This run uses the IHP SG13G2 PDK with a modified .lib file. The gates' delay, capacitance and power values were changed, so the results differ from those of the original IHP SG13G2. The other PDK files (.lef, .gds, wire RC) are unchanged.

<file path="config.mk">
export PLATFORM = ihp-sg13g2
export DESIGN_NAME = fx_format_convert
export DESIGN_NICKNAME = d
export VERILOG_FILES = /design/src/rtl/fx_format_convert.sv
export SDC_FILE = /design/constraint.sdc
export NUM_CORES = 1
export LEC_CHECK = 0
export BUFFER_PORTS_ARGS = -buffer_cell sg13g2_buf_2
export CORE_MARGIN = 20
export CORE_UTILIZATION = 48
export CTS_CLUSTER_SIZE = 8
export DETAILED_ROUTE_END_ITERATION = 10
export GPL_ROUTABILITY_DRIVEN = 0
export LIB_FILES = /design/modified/sg13g2_stdcell_typ_1p20V_25C.lib
export PLACE_DENSITY = 0.74
export SYNTH_ARGS = -nofsm -noshare
export SYNTH_HDL_FRONTEND = slang
export SYNTH_SLANG_ARGS = --single-unit
</file>
<file path="constraint.sdc">
create_clock -name i_clk -period 0.9 [get_ports i_clk]
set_input_delay 0.09 -clock i_clk [delete_from_list [all_inputs] [get_ports i_clk]]
set_output_delay 0.09 -clock i_clk [all_outputs]
set_load 0.1 [all_outputs]
</file>
<file path="src/rtl/fx_format_convert.sv">
// Fixed-point re-quantiser: rescales a sample between (width, fraction) formats with
// selectable rounding and wrap/saturate, through a fixed-latency valid pipeline.
module fx_format_convert #(
  parameter int IN_W     = 13,
  parameter int IN_FRAC  = 8,
  parameter int OUT_W    = 8,
  parameter int OUT_FRAC = 4,
  parameter int SIGNED   = 1,
  parameter int RND_MODE = 0,
  parameter int OVF_MODE = 1,
  parameter int LATENCY  = 2,
  parameter int CNT_W    = 16
) (
  input  logic             i_clk,
  input  logic             i_rst,
  input  logic             i_valid,
  input  logic [IN_W-1:0]  i_data,
  input  logic             i_clr,
  output logic             o_valid,
  output logic [OUT_W-1:0] o_data,
  output logic             o_ovf,
  output logic             o_ovf_sticky,
  output logic [CNT_W-1:0] o_ovf_cnt
);

  localparam int D  = IN_FRAC - OUT_FRAC;
  localparam int AD = (D < 0) ? -D : D;
  localparam int DS = (D > 0) ? D : 0;
  localparam int DH = (DS > 0) ? DS - 1 : 0;
  localparam int LS = (D < 0) ? -D : 0;
  localparam int IW = IN_W + AD + 1;
  localparam int CW = (IW > OUT_W + 1) ? IW : OUT_W + 1;
  localparam int NL = (LATENCY == 1) ? 1 : LATENCY - 1;

  localparam logic [IW-1:0] ONE_I = {{(IW-1){1'b0}}, 1'b1};
  localparam logic [CW-1:0] ONE_C = {{(CW-1){1'b0}}, 1'b1};
  localparam logic [IW-1:0] FMASK = (ONE_I << DS) - ONE_I;
  localparam logic [IW-1:0] HALF  = (DS > 0) ? (ONE_I << DH) : {IW{1'b0}};
  localparam logic signed [CW-1:0] OMAX = (SIGNED != 0) ? $signed((ONE_C << (OUT_W - 1)) - ONE_C)
                                                        : $signed((ONE_C << OUT_W) - ONE_C);
  localparam logic signed [CW-1:0] OMIN = (SIGNED != 0) ? $signed(-(ONE_C << (OUT_W - 1)))
                                                        : $signed({CW{1'b0}});

  // Range check and wrap/clamp of a rounded value; result is {overflow, data}.
  function automatic logic [OUT_W:0] f_limit(input logic signed [CW-1:0] q);
    logic             ov;
    logic [OUT_W-1:0] v;
    ov = (q > OMAX) || (q < OMIN);
    if (ov && (OVF_MODE == 1)) begin
      v = q[CW-1] ? OMIN[OUT_W-1:0] : OMAX[OUT_W-1:0];
    end else begin
      v = q[OUT_W-1:0];
    end
    return {ov, v};
  endfunction

  logic signed [IN_W-1:0] din_s;
  logic signed [IW-1:0]   ext_s;
  logic signed [IW-1:0]   flr_s;
  logic signed [IW-1:0]   quant_s;
  logic [IW-1:0]          frac_s;
  logic                   half_s;
  logic                   rnd_inc_s;
  logic signed [CW-1:0]   quant_d;

  assign din_s = i_data;

  // Extend, align the binary point and round the dropped LSBs.
  always_comb begin
    if (SIGNED != 0) begin
      ext_s = IW'(din_s);
    end else begin
      ext_s = $signed(IW'(i_data));
    end
    flr_s  = ext_s >>> DS;
    frac_s = $unsigned(ext_s) & FMASK;
    half_s = (frac_s & HALF) != {IW{1'b0}};
    case (RND_MODE)
      1:       rnd_inc_s = half_s;
      2:       rnd_inc_s = half_s && ((frac_s != HALF) || flr_s[0]);
      default: rnd_inc_s = 1'b0;
    endcase
    quant_s = (flr_s <<< LS) + $signed({{(IW-1){1'b0}}, rnd_inc_s});
    quant_d = CW'(quant_s);
  end

  logic signed [CW-1:0] lim_in_s;
  logic                 lim_vld_s;
  logic [OUT_W:0]       lim_d;

  generate
    if (LATENCY == 1) begin : g_single
      assign lim_in_s  = quant_d;
      assign lim_vld_s = i_valid;
    end else begin : g_split
      logic signed [CW-1:0] q1_q;
      logic                 v1_q;

      // Quantise stage: holds the rounded value of the last accepted sample.
      always_ff @(posedge i_clk or posedge i_rst) begin
        if (i_rst) begin
          q1_q <= {CW{1'b0}};
          v1_q <= 1'b0;
        end else begin
          v1_q <= i_valid;
          if (i_valid) begin
            q1_q <= quant_d;
          end
        end
      end

      assign lim_in_s  = q1_q;
      assign lim_vld_s = v1_q;
    end
  endgenerate

  assign lim_d = f_limit(lim_in_s);

  logic [OUT_W:0]  pipe_q [NL];
  logic [NL-1:0]   pvld_q;

  // Overflow stage followed by pure delay; data only moves with its valid bit.
  always_ff @(posedge i_clk or posedge i_rst) begin
    if (i_rst) begin
      for (int k = 0; k < NL; k++) begin
        pipe_q[k] <= {(OUT_W+1){1'b0}};
      end
      pvld_q <= {NL{1'b0}};
    end else begin
      pvld_q[0] <= lim_vld_s;
      if (lim_vld_s) begin
        pipe_q[0] <= lim_d;
      end
      for (int k = 1; k < NL; k++) begin
        pvld_q[k] <= pvld_q[k-1];
        if (pvld_q[k-1]) begin
          pipe_q[k] <= pipe_q[k-1];
        end
      end
    end
  end

  assign o_valid = pvld_q[NL-1];
  assign o_ovf   = pipe_q[NL-1][OUT_W];
  assign o_data  = pipe_q[NL-1][OUT_W-1:0];

  logic             sticky_q, sticky_d;
  logic [CNT_W-1:0] cnt_q, cnt_d;
  logic             evt_s;

  assign evt_s = o_valid & o_ovf;

  // A presented overflow always wins over a clear so the event is never lost.
  always_comb begin
    sticky_d = sticky_q;
    cnt_d    = cnt_q;
    if (evt_s) begin
      sticky_d = 1'b1;
      if (i_clr) begin
        cnt_d = CNT_W'(1);
      end else if (cnt_q != {CNT_W{1'b1}}) begin
        cnt_d = cnt_q + CNT_W'(1);
      end else begin
        cnt_d = cnt_q;
      end
    end else if (i_clr) begin
      sticky_d = 1'b0;
      cnt_d    = {CNT_W{1'b0}};
    end else begin
      sticky_d = sticky_q;
      cnt_d    = cnt_q;
    end
  end

  // Overflow statistics registers.
  always_ff @(posedge i_clk or posedge i_rst) begin
    if (i_rst) begin
      sticky_q <= 1'b0;
      cnt_q    <= {CNT_W{1'b0}};
    end else begin
      sticky_q <= sticky_d;
      cnt_q    <= cnt_d;
    end
  end

  assign o_ovf_sticky = sticky_q;
  assign o_ovf_cnt    = cnt_q;

endmodule

</file>
<file path="ihp-sg13g2_excerpts/config.mk">
# From ihp-sg13g2/config.mk (excerpt)
# The design's config.mk overrides what is set with ?=.
export DONT_USE_CELLS += \
sg13g2_lgcp_1 \
sg13g2_sighold \
sg13g2_slgcp_1 \
sg13g2_dfrbp_2
export IO_PLACER_V ?= Metal2
export IO_PLACER_H ?= Metal3
export MIN_ROUTING_LAYER    ?= Metal2
export MAX_ROUTING_LAYER    ?= Metal5
</file>
<file path="ihp-sg13g2_excerpts/tech.lef">
# From ihp-sg13g2/lef/sg13g2_tech.lef (excerpt)
LAYER Metal1
  TYPE ROUTING ;
  DIRECTION HORIZONTAL ;
  PITCH 0.42 ;
  WIDTH 0.16 ;
END Metal1
LAYER Metal2
  TYPE ROUTING ;
  DIRECTION VERTICAL ;
  PITCH 0.48 ;
  WIDTH 0.20 ;
END Metal2
LAYER Metal3
  TYPE ROUTING ;
  DIRECTION HORIZONTAL ;
  PITCH 0.42 ;
  WIDTH 0.20 ;
END Metal3
LAYER Metal4
  TYPE ROUTING ;
  DIRECTION VERTICAL ;
  PITCH 0.48 ;
  WIDTH 0.20 ;
END Metal4
LAYER Metal5
  TYPE ROUTING ;
  DIRECTION HORIZONTAL ;
  PITCH 0.42 ;
  WIDTH 0.20 ;
END Metal5
# From ihp-sg13g2/lef/sg13g2_stdcell.lef (excerpt)
SITE CoreSite
  CLASS CORE ;
  SIZE 0.48 BY 3.78 ;
END CoreSite
</file>
<file path="ihp-sg13g2_excerpts/setRC.tcl">
# From ihp-sg13g2/setRC.tcl (excerpt)
# Resistance in kohm and capacitance in pF, per um of wire. Final timing uses extracted values instead.
set_layer_rc -layer Metal2 -resistance 2.53519E-03 -capacitance 1.69121E-04
set_layer_rc -layer Metal3 -resistance 1.54329E-03 -capacitance 1.82832E-04
set_layer_rc -layer Metal4 -resistance 6.31424E-04 -capacitance 1.66454E-04
set_layer_rc -layer Metal5 -resistance 6.84051E-04 -capacitance 8.57431E-05
set_wire_rc -signal -resistance 2.07259E-03 -capacitance 1.73072E-04
set_wire_rc -clock -resistance 2.48603E-03 -capacitance 1.44812E-04
</file>
<file path="ihp-sg13g2_excerpts/modified/cells.lib">
/* modified .lib: these are not the original PDK's values */
/* Excerpt of the modified library that the flow read. It holds, for a selection of cell families,
   the type with the most total area after synthesis. It also covers part of the worst setup path
   after layout. Some of that path's arcs have their delay table, with only the index points near
   the path's slews and loads. Further tables are examples, with their first few index points only.
   Everything else is left out. */
/* /design/modified/sg13g2_stdcell_typ_1p20V_25C.lib (modified) */
library (sg13g2_stdcell_typ_1p20V_25C) {
  delay_model : table_lookup;
  capacitive_load_unit (1,pf);
  leakage_power_unit : "1pW";
  time_unit : "1ns";
  voltage_unit : "1V";
  nom_voltage : 1.2;
  power_lut_template (POWER_7x7ds1) {
    variable_1 : input_transition_time;
    variable_2 : total_output_net_capacitance;
  }
  lu_table_template (TIMING_DELAY_7x7ds1) {
    variable_1 : input_net_transition;
    variable_2 : total_output_net_capacitance;
  }
  power_lut_template (passive_POWER_7x1ds1) {
    variable_1 : input_transition_time;
  }
  cell (sg13g2_a21oi_1) {
    area : 9.072;
    cell_leakage_power : 137.372;
    pin (Y) {
      direction : "output";
      function : "!((A1*A2)+B1)";
      timing () {
        related_pin : "A1";
        timing_sense : negative_unate;
        timing_type : combinational;
        cell_rise (TIMING_DELAY_7x7ds1) {
          index_1 ("0.0186, 0.0966, 0.174");
          index_2 ("0.001, 0.0234");
          values ( \
            "0.0403428, 0.153685", \
            "0.0624771, 0.181599", \
            "0.0745935, 0.205069" \
          );
        }
      }
    }
    pin (A1) {
      direction : "input";
      capacitance : 0.00250155;
    }
    pin (A2) {
      direction : "input";
      capacitance : 0.00253108;
    }
    pin (B1) {
      direction : "input";
      capacitance : 0.00238898;
    }
  }
  cell (sg13g2_and4_1) {
    area : 14.5152;
    cell_leakage_power : 107.855;
    pin (X) {
      direction : "output";
      function : "(A*B*C*D)";
      timing () {
        related_pin : "A";
        timing_sense : positive_unate;
        timing_type : combinational;
        cell_rise (TIMING_DELAY_7x7ds1) {
          index_1 ("0.0186, 0.0966, 0.174");
          index_2 ("0.001, 0.0234, 0.039");
          values ( \
            "0.0705455, 0.121923, 0.150175", \
            "0.0891932, 0.140996, 0.169198", \
            "0.104423, 0.156795, 0.185185" \
          );
        }
      }
    }
    pin (A) {
      direction : "input";
      capacitance : 0.00165884;
    }
    pin (B) {
      direction : "input";
      capacitance : 0.00174705;
    }
    pin (C) {
      direction : "input";
      capacitance : 0.00174383;
    }
    pin (D) {
      direction : "input";
      capacitance : 0.0017494;
    }
  }
  cell (sg13g2_buf_1) {
    area : 7.2576;
    cell_leakage_power : 76.1187;
    pin (X) {
      direction : "output";
      function : "A";
    }
    pin (A) {
      direction : "input";
      capacitance : 0.00203705;
    }
  }
  cell (sg13g2_buf_4) {
    area : 14.5152;
    pin (X) {
      direction : "output";
      function : "A";
      timing () {
        related_pin : "A";
        timing_sense : positive_unate;
        timing_type : combinational;
        cell_fall (TIMING_DELAY_7x7ds1) {
          index_1 ("0.0186, 0.0966");
          index_2 ("0.001, 0.0936");
          values ( \
            "0.0512046, 0.10385", \
            "0.081873, 0.135345" \
          );
        }
      }
    }
    pin (A) {
      direction : "input";
      capacitance : 0.00333193;
    }
  }
  cell (sg13g2_dfrbpq_1) {
    area : 48.9888;
    cell_leakage_power : 719.828;
    pin (Q) {
      direction : "output";
      function : "IQ";
    }
    pin (CLK) {
      direction : "input";
      capacitance : 0.00238192;
      internal_power () {
        rise_power (passive_POWER_7x1ds1) {
          index_1 ("0.0186, 0.0966, 0.174");
          values ( \
            "0.00983165, 0.00948784, 0.00951134" \
          );
        }
      }
    }
    pin (D) {
      direction : "input";
      capacitance : 0.00122087;
    }
    pin (RESET_B) {
      direction : "input";
      capacitance : 0.00437453;
    }
    ff (IQ,IQN) {
      clear : "RESET_B'";
      clocked_on : "CLK";
      next_state : "D";
    }
  }
  cell (sg13g2_dfrbpq_2) {
    area : 50.8032;
    pin (Q) {
      direction : "output";
      function : "IQ";
      timing () {
        related_pin : "CLK";
        timing_sense : non_unate;
        timing_type : rising_edge;
        cell_rise (TIMING_DELAY_7x7ds1) {
          index_1 ("0.0186, 0.0966, 0.174");
          index_2 ("0.001, 0.0468, 0.078");
          values ( \
            "0.174178, 0.248815, 0.294116", \
            "0.213229, 0.287856, 0.333123", \
            "0.239944, 0.314554, 0.359779" \
          );
        }
      }
    }
    pin (CLK) {
      direction : "input";
      capacitance : 0.00238999;
    }
    pin (D) {
      direction : "input";
      capacitance : 0.00122402;
    }
    pin (RESET_B) {
      direction : "input";
      capacitance : 0.00441242;
    }
    ff (IQ,IQN) {
      clear : "RESET_B'";
      clocked_on : "CLK";
      next_state : "D";
    }
  }
  cell (sg13g2_inv_1) {
    area : 5.4432;
    cell_leakage_power : 52.2927;
    pin (Y) {
      direction : "output";
      function : "!(A)";
      timing () {
        related_pin : "A";
        timing_sense : negative_unate;
        timing_type : combinational;
        cell_rise (TIMING_DELAY_7x7ds1) {
          index_1 ("0.0186, 0.0966");
          index_2 ("0.001, 0.0234, 0.039");
          values ( \
            "0.0131614, 0.054334, 0.0820077", \
            "0.0254934, 0.0815226, 0.110299" \
          );
        }
      }
    }
    pin (A) {
      direction : "input";
      capacitance : 0.00220794;
    }
  }
  cell (sg13g2_mux2_1) {
    area : 18.144;
    cell_leakage_power : 169.974;
    pin (X) {
      direction : "output";
      function : "(!S*A0)+(S*A1)";
      timing () {
        related_pin : "A0";
        timing_sense : positive_unate;
        timing_type : combinational;
        cell_rise (TIMING_DELAY_7x7ds1) {
          index_1 ("0.0186, 0.0966");
          index_2 ("0.001, 0.0234, 0.039");
          values ( \
            "0.0653205, 0.123709, 0.160411", \
            "0.0946831, 0.153347, 0.190128" \
          );
        }
      }
      internal_power () {
        related_pin : "S";
        rise_power (POWER_7x7ds1) {
          index_1 ("0.0186, 0.0966, 0.174");
          index_2 ("0.001, 0.0234");
          values ( \
            "0.0137059, 0.0142806", \
            "0.013568, 0.0141136", \
            "0.0135209, 0.0139595" \
          );
        }
      }
    }
    pin (A0) {
      direction : "input";
      capacitance : 0.00278055;
    }
    pin (A1) {
      direction : "input";
      capacitance : 0.00288461;
    }
    pin (S) {
      direction : "input";
      capacitance : 0.00505031;
    }
  }
  cell (sg13g2_nand3_1) {
    area : 9.072;
    cell_leakage_power : 92.4159;
    pin (Y) {
      direction : "output";
      function : "!(A*B*C)";
      timing () {
        related_pin : "B";
        timing_sense : negative_unate;
        timing_type : combinational;
        cell_fall (TIMING_DELAY_7x7ds1) {
          index_1 ("0.0186, 0.0966, 0.174");
          index_2 ("0.001, 0.0234, 0.039");
          values ( \
            "0.0378535, 0.133937, 0.199967", \
            "0.0563036, 0.158376, 0.22474", \
            "0.0684702, 0.180774, 0.248296" \
          );
        }
      }
      timing () {
        related_pin : "C";
        timing_sense : negative_unate;
        timing_type : combinational;
        cell_rise (TIMING_DELAY_7x7ds1) {
          index_1 ("0.0186, 0.0966");
          index_2 ("0.001, 0.0234");
          values ( \
            "0.0222845, 0.0680848", \
            "0.0438451, 0.0991103" \
          );
        }
      }
    }
    pin (A) {
      direction : "input";
      capacitance : 0.00218863;
    }
    pin (B) {
      direction : "input";
      capacitance : 0.00228721;
    }
    pin (C) {
      direction : "input";
      capacitance : 0.00226417;
    }
  }
  cell (sg13g2_nor2_1) {
    area : 7.2576;
    cell_leakage_power : 62.1926;
    pin (Y) {
      direction : "output";
      function : "!(A+B)";
      timing () {
        related_pin : "A";
        timing_sense : negative_unate;
        timing_type : combinational;
        cell_rise (TIMING_DELAY_7x7ds1) {
          index_1 ("0.0186, 0.0966");
          index_2 ("0.001, 0.0234, 0.039");
          values ( \
            "0.0264272, 0.108938, 0.165498", \
            "0.0413347, 0.128545, 0.185296" \
          );
        }
      }
    }
    pin (A) {
      direction : "input";
      capacitance : 0.00297987;
    }
    pin (B) {
      direction : "input";
      capacitance : 0.00286068;
    }
  }
  cell (sg13g2_o21ai_1) {
    area : 9.072;
    cell_leakage_power : 106.378;
    pin (Y) {
      direction : "output";
      function : "!((A1+A2)*B1)";
      timing () {
        related_pin : "A1";
        timing_sense : negative_unate;
        timing_type : combinational;
        cell_rise (TIMING_DELAY_7x7ds1) {
          index_1 ("0.0186, 0.0966, 0.174");
          index_2 ("0.001, 0.0234");
          values ( \
            "0.0715204, 0.239281", \
            "0.102023, 0.273954", \
            "0.121856, 0.303629" \
          );
        }
      }
      internal_power () {
        related_pin : "B1";
        rise_power (POWER_7x7ds1) {
          index_1 ("0.0186, 0.0966");
          index_2 ("0.001, 0.0234");
          values ( \
            "0.00239933, 0.00312693", \
            "0.00218205, 0.00279254" \
          );
        }
      }
    }
    pin (A1) {
      direction : "input";
      capacitance : 0.00320297;
    }
    pin (A2) {
      direction : "input";
      capacitance : 0.00317357;
    }
    pin (B1) {
      direction : "input";
      capacitance : 0.00304915;
    }
  }
  cell (sg13g2_or4_1) {
    area : 14.5152;
    cell_leakage_power : 105.493;
    pin (X) {
      direction : "output";
      function : "(A+B+C+D)";
      timing () {
        related_pin : "C";
        timing_sense : positive_unate;
        timing_type : combinational;
        cell_fall (TIMING_DELAY_7x7ds1) {
          index_1 ("0.0186, 0.0966");
          index_2 ("0.001, 0.0234, 0.039");
          values ( \
            "0.118029, 0.179543, 0.209217", \
            "0.136224, 0.198192, 0.227745" \
          );
        }
      }
    }
    pin (A) {
      direction : "input";
      capacitance : 0.00196677;
    }
    pin (B) {
      direction : "input";
      capacitance : 0.00189783;
    }
    pin (C) {
      direction : "input";
      capacitance : 0.00187294;
    }
    pin (D) {
      direction : "input";
      capacitance : 0.00181054;
    }
  }
  cell (sg13g2_or4_2) {
    area : 16.3296;
    pin (X) {
      direction : "output";
      function : "(A+B+C+D)";
      timing () {
        related_pin : "D";
        timing_sense : positive_unate;
        timing_type : combinational;
        cell_fall (TIMING_DELAY_7x7ds1) {
          index_1 ("0.0186, 0.0966");
          index_2 ("0.001, 0.0468");
          values ( \
            "0.132642, 0.207464", \
            "0.151023, 0.225664" \
          );
        }
      }
    }
    pin (A) {
      direction : "input";
      capacitance : 0.00195162;
    }
    pin (B) {
      direction : "input";
      capacitance : 0.0018963;
    }
    pin (C) {
      direction : "input";
      capacitance : 0.00187226;
    }
    pin (D) {
      direction : "input";
      capacitance : 0.00180733;
    }
  }
  cell (sg13g2_xnor2_1) {
    area : 14.5152;
    cell_leakage_power : 142.18;
    pin (Y) {
      direction : "output";
      function : "!(A^B)";
      timing () {
        related_pin : "A";
        timing_sense : non_unate;
        timing_type : combinational;
        cell_rise (TIMING_DELAY_7x7ds1) {
          index_1 ("0.0186, 0.0966, 0.174");
          index_2 ("0.001, 0.0234");
          values ( \
            "0.0440608, 0.150996", \
            "0.0663696, 0.177052", \
            "0.0802282, 0.199557" \
          );
        }
      }
    }
    pin (A) {
      direction : "input";
      capacitance : 0.00404769;
    }
    pin (B) {
      direction : "input";
      capacitance : 0.00366358;
    }
  }
}
</file>
(results with the modified .lib)
[Word-level counts from Yosys, hierarchy flattened]
Index checks and enable logic that the tools add are counted.
Operators by class
  add/sub/neg operators: 1
  multiply operators: 0
  div/mod/pow operators: 0
  magnitude comparators: 2
  eq/ne operators: 1
  shift operators: 0
  mux-type cells: 8
  bitwise gates (word level): 1
  reduce and logical (&&, ||, !) cells: 4
Operators by type and width (count)
  $mux 16: 4
  $add 16x1->16 const B: 1
  $mux 8: 2
  $ne 16x16->1 const B: 1
  $gt 9x8->1 const B: 1
  $lt 9x8->1 const B: 1
  $reduce_bool 2->1: 2
  $mux 1: 2
  $reduce_and 2->1: 1
  $and 1x1->1: 1
  $logic_or 1x1->1: 1
Storage, ports and cells
  register bits after elaboration: 37
  latch bits: 0
  memory bits (writable): 0
  ROM bits: 0
  input bits: 17
  output and inout port bits: 27
  word-level logic and storage cells: 23
  memories: 0

[Longest topological paths before layout]
  depth after elaboration: 4
  mapped depth: 6
  depth with buffers taken out: 4

[Least setup slack after synthesis]
OpenSTA, ideal clock, no wires.
  path kind: register to register
  from: register cnt_q[10] (netlist: o_ovf_cnt[10])
  to: register cnt_q[3] (netlist: o_ovf_cnt[3])
  library setup time: 135 ps
  arrival time: 1059 ps
  data required time: 765 ps
  setup slack: -294 ps
  stages on the path, launching flop included: 6
  path buffers: 1
  clock period less this slack: 1194 ps
  cell sequence: dfrbpq_1 > nand4_1 > nor4_2 > nand3_1 > buf_4 > o21ai_1
On the way
  word-level cells in the longest chain between the ends: 3
Ends and longest elaborated chain
  from (decl): line 148  | logic [CNT_W-1:0] cnt_q, cnt_d;
  from (signal assigned): line 179  | cnt_q <= {CNT_W{1'b0}};
  from (signal assigned): line 182  | cnt_q <= cnt_d;
  $ne 16x16->1: line 161  | end else if (cnt_q != {CNT_W{1'b1}}) begin
  $reduce_bool 2->1 (no source line)
  $reduce_and 2->1 (no source line)
Every way passes these cells.
A chain may end at the register's enable or synchronous reset.

[Final worst setup path]
  from: register cnt_q[7] (netlist: o_ovf_cnt[7])
  to: register cnt_q[12] (netlist: o_ovf_cnt[12])
On the way
  word-level cells in the longest chain between the ends: 4
  elaborated cells between the ends (all ways): 7
  those cells by class: add/sub: 1; eq/ne: 1; mux: 3; reduce/logical: 2
Ends and longest elaborated chain
  $add 16x1->16: line 162  | cnt_d = cnt_q + CNT_W'(1);
  $mux 16: line 161
  $mux 16: line 159  | if (i_clr) begin
  $mux 16: line 157  | if (evt_s) begin
Several ways; a longest one is shown, not always the timed one. The select of a mux whose other input is x is not followed.

[Cells and area after synthesis, for the excerpt's cell types]
Cells by type
  dfrbpq_1: count 37, area 1812.6 um^2
  mux2_1: count 18, area 326.6 um^2
  o21ai_1: count 13, area 117.9 um^2
  nand3_1: count 12, area 108.9 um^2
  a21oi_1: count 11, area 99.8 um^2
  xnor2_1: count 6, area 87.1 um^2
  nor2_1: count 10, area 72.6 um^2
  buf_1: count 7, area 50.8 um^2
  or4_1: count 3, area 43.5 um^2
  inv_1: count 6, area 32.7 um^2
  buf_4: count 2, area 29.0 um^2
  or4_2: count 1, area 16.3 um^2
  and4_1: count 1, area 14.5 um^2
  other types (10): count 35, area 352.0 um^2
  all cells: count 162, area 3164.3 um^2

[Slew, load and delay along the final worst setup path]
Loads are pin plus wire capacitance. Wire resistance can move a delay away from a plain table lookup.
Start of the path
  path kind: register to register
  launch clock arrival: 0.1716 ns
Arcs
  dfrbpq_2: pins CLK to Q, edges rise to rise, input wire delay 0.0000 ns, slew at the input 0.0314 ns, fanout 5, output load 0.0211 pF, cell delay 0.2132 ns
  nand3_1: pins B to Y, edges rise to fall, input wire delay 0.0002 ns, slew at the input 0.0570 ns, fanout 1, output load 0.0041 pF, cell delay 0.0608 ns
  buf_4: pins A to X, edges fall to fall, input wire delay 0.0000 ns, slew at the input 0.0443 ns, fanout 4, output load 0.0217 pF, cell delay 0.0730 ns
  or4_1: pins C to X, edges fall to fall, input wire delay 0.0002 ns, slew at the input 0.0256 ns, fanout 4, output load 0.0174 pF, cell delay 0.1645 ns
  buf_2: pins A to X, edges fall to fall, input wire delay 0.0003 ns, slew at the input 0.0640 ns, fanout 3, output load 0.0122 pF, cell delay 0.0798 ns
  or4_2: pins D to X, edges fall to fall, input wire delay 0.0001 ns, slew at the input 0.0264 ns, fanout 1, output load 0.0034 pF, cell delay 0.1383 ns
  nand3_1: pins C to Y, edges fall to rise, input wire delay 0.0000 ns, slew at the input 0.0373 ns, fanout 1, output load 0.0020 pF, cell delay 0.0296 ns
At the end point
  arrival time: 0.9318 ns
  data required time: 0.9560 ns
  setup slack: 0.0242 ns

(results with the modified .lib)
==> results.cfg <==
[status]
status = finished clean

[power]
ir_worst_vdd_v = 0.0110
switching_share_pct = 23.3
leakagePower_nw = 130
pwr-share-comb_pct = 19.4
power.switching_mw = 0.940
cellPowerDensity_nw_per_um2 = 1000
pwr-share-clk_pct = 25.7
seqPwrFrac_pct = 54.9
internal_power_mw = 3.09

[hold_path]
holdCritPathClass = input port to flop
hold_depth = 2

[worst_setup_path]
slowest_delay_ps = 210
cp_max_fo = 5
cp-end-kind = flop
path_cells = nand3_1, buf_4, or4_1, buf_2, or4_2, nand3_1
r2r_cells = 6
cpMostUsedCell = nand3_1
worst_setup_path_start_kind = flop
critPathKind = flop to flop
critPathSlowestCell = dfrbpq_2
required_ps = 960
cp.arrival_ps = 930

[synthesis]
synth_cells = 162
syn_avg_cell_area_um2 = 19.5
synth_ff_type = dfrbpq_1
netlist_area_um2 = 3160
syn-num-nets = 179
synth_top_area_share_pct = 57.3
synthTopCellsByArea = dfrbpq_1 (57%), mux2_1 (10%), o21ai_1 (3.7%)
yosysTopAreaCell = dfrbpq_1
synth-seq-cells = 37
yosysWarnings = 1
synth.distinct_cells = 23
ys_seq_area_share_pct = 57.3

[die]
die_area_um2 = 14700
start_util_pct = 51.9
die_w_um = 121
ios = 44
row_count = 20
tap_cells = 0
die_y_um = 121
core_area_um2 = 6100

[final_layout]
layout.cells.most_common = buf_2
fin_area_um2 = 4010
drive_gt1_share_pct = 31.2
regArea_um2 = 1840
post-route-util_pct = 65.7
nets = 265
multi_input_area_um2 = 1230
area_growth_syn_to_layout_pct = 26.7
final_cell_mix = buf_2 (49), buf_1 (41), dfrbpq_1 (20)
fill_cells = 302
n_antenna_cell = 0

[global_route]
antenna_found_initial = 0
track_usage_pct = 6.09
overflow = 0
grt_pass1_wl_mm = 9.60
grt_max_degree = 9
grt_pass1_vias = 1513

[timing]
slew_headroom_pct = 92.7
holdWs_ps = 79.8
fin_ws_ps = 24.2
setup_tns_ps = 0
fin_crit_sh_pct = 97.3
rsz0062_at_grt = true
worstMarginPinSlew_ps = 182
max_freq_ghz = 1.14
final_hold_viol_count = 0
fin_crit_ps = 876
drv_fanout = 0
fin_worst_skew_ps = 5.09
drv_slew = 0
setup_viol = 0

[clock_network]
clkSinkCount = 37
cts-buffers-inserted = 9
cts_root_buf = buf_4
clk_path_buf_depth = 2
cts_tree = built
ctsHoldBuffers = 0
clk_latency_ps = 170
path_clk_slew_ps = 30
h-tree-depth = 3

[route]
wl_metal2_mm = 3.21
wl_per_cell_um = 24.1
drt-initial-drc-count = 62
vias = 1487
route.final.wire_length_mm = 6.10
via_per_inst = 5.88
dr_wl_metal4_um = 61
drc = 0
wl_metal3_mm = 2.83
drt_first_pass_iters = 4
ant_nets = 0

[placement]
dp_slack_ps = 25.5
port-buffer-count = 39
dp_hpwl_mm = 4.47
place_area_um2 = 3670

[job]
drv_cap = 0
cells by family after synthesis:
logic type | count (synthesis) | synth area share [%]
buffers and inverters | 16 | 3.84
and+or+nand+nor | 56 | 16.7
DFF | 37 | 57.3
AOI/OAI and AO/OA | 25 | 7.22
xor gates and xnor gates | 10 | 4.59
muxes | 18 | 10.3
path summary, 6_finish.rpt:
| kind | from | end | slack [ps] |
|---|---|---|---|
| setup reg to reg | o_ovf_cnt[7] | o_ovf_cnt[12] | 20 |
| hold reg to reg | g_split.v1_q | o_valid | 240 |
| hold / removal | i_data[4] | g_split.q1_q[0] | 80 |
| max in group asynchronous | i_rst | pipe_q[0] | 490 |
| min in group asynchronous | i_rst | pipe_q[5] | 130 |
| setup / recovery | o_ovf_cnt[7] | o_ovf_cnt[12] | 20 |
what timing repair did:
action | CTS | global route
setup buffers | 0 | 20
setup endpoints to repair | 0 | 13
gates resized for setup | 0 | 3
cell usage after synthesis (2+ instances only):
master	number
mux2_1	18
nor2b_1	3
buf_1	7
nor2_1	10
nand2_1	11
nand3_1	12
xor2_1	4
or4_1	3
nor3_1	5
nor4_1	2
nand4_1	6
a21oi_1	11
buf_4	2
inv_1	6
o21ai_1	13
xnor2_1	6
dfrbpq_1	37
sequential cells by signal, indices dropped and copies added (netlist names):
signal / cells
g_split.q1_q: 9
o_ovf_cnt: 16
o_valid: 1
o_ovf_sticky: 1
g_split.v1_q: 1
pipe_q: 9
per-layer routing:
| layer | GRT usage (%) | vias to the layer above | part of all wire, % |
|---|---|---|---|
| Metal5 | 0 | - | 0 |
| Metal4 | 0 | 0 | 1.0 |
| Metal3 | 9.87 | 18 | 46 |
| Metal2 | 15.1 | 685 | 53 |
| Metal1 | - | 784 | - |
cell type report:
class / instances / area share (%)
inverters: 6 / 0.815
clock buffers: 16 / 4.66
repair buffers: 85 / 17.8
flip-flops and latches: 37 / 46.0
multi-input cells: 109 / 30.7
worst max-delay path: cells and delay by family, from the launching register on:
kind                   cells  cell delay [ps]
flip-flops                 1              210
buffers and inverters      2              150
AND/OR/NAND/NOR            4              390
metrics by stage:
step | total power, mW | std cells
finish | 4.03 | 253
global route | 4.17 | 253
CTS | 4.03 | 234
detailed placement | 2.99 | 218
global placement | 2.98 | 218
floorplan | 2.78 | 162
power by group through the flow:
stage          logic, mW  clock network (mW)  registers [mW]
2_1_floorplan      0.202                   0            2.58
3_3_place_gp       0.756                   0            2.22
3_5_place_dp       0.762                   0            2.23
4_1_cts            0.764                1.05            2.21
5_1_grt            0.819                1.12            2.22
6_report           0.782                1.03            2.21
Note: power is estimated with default switching activity, not from simulation.
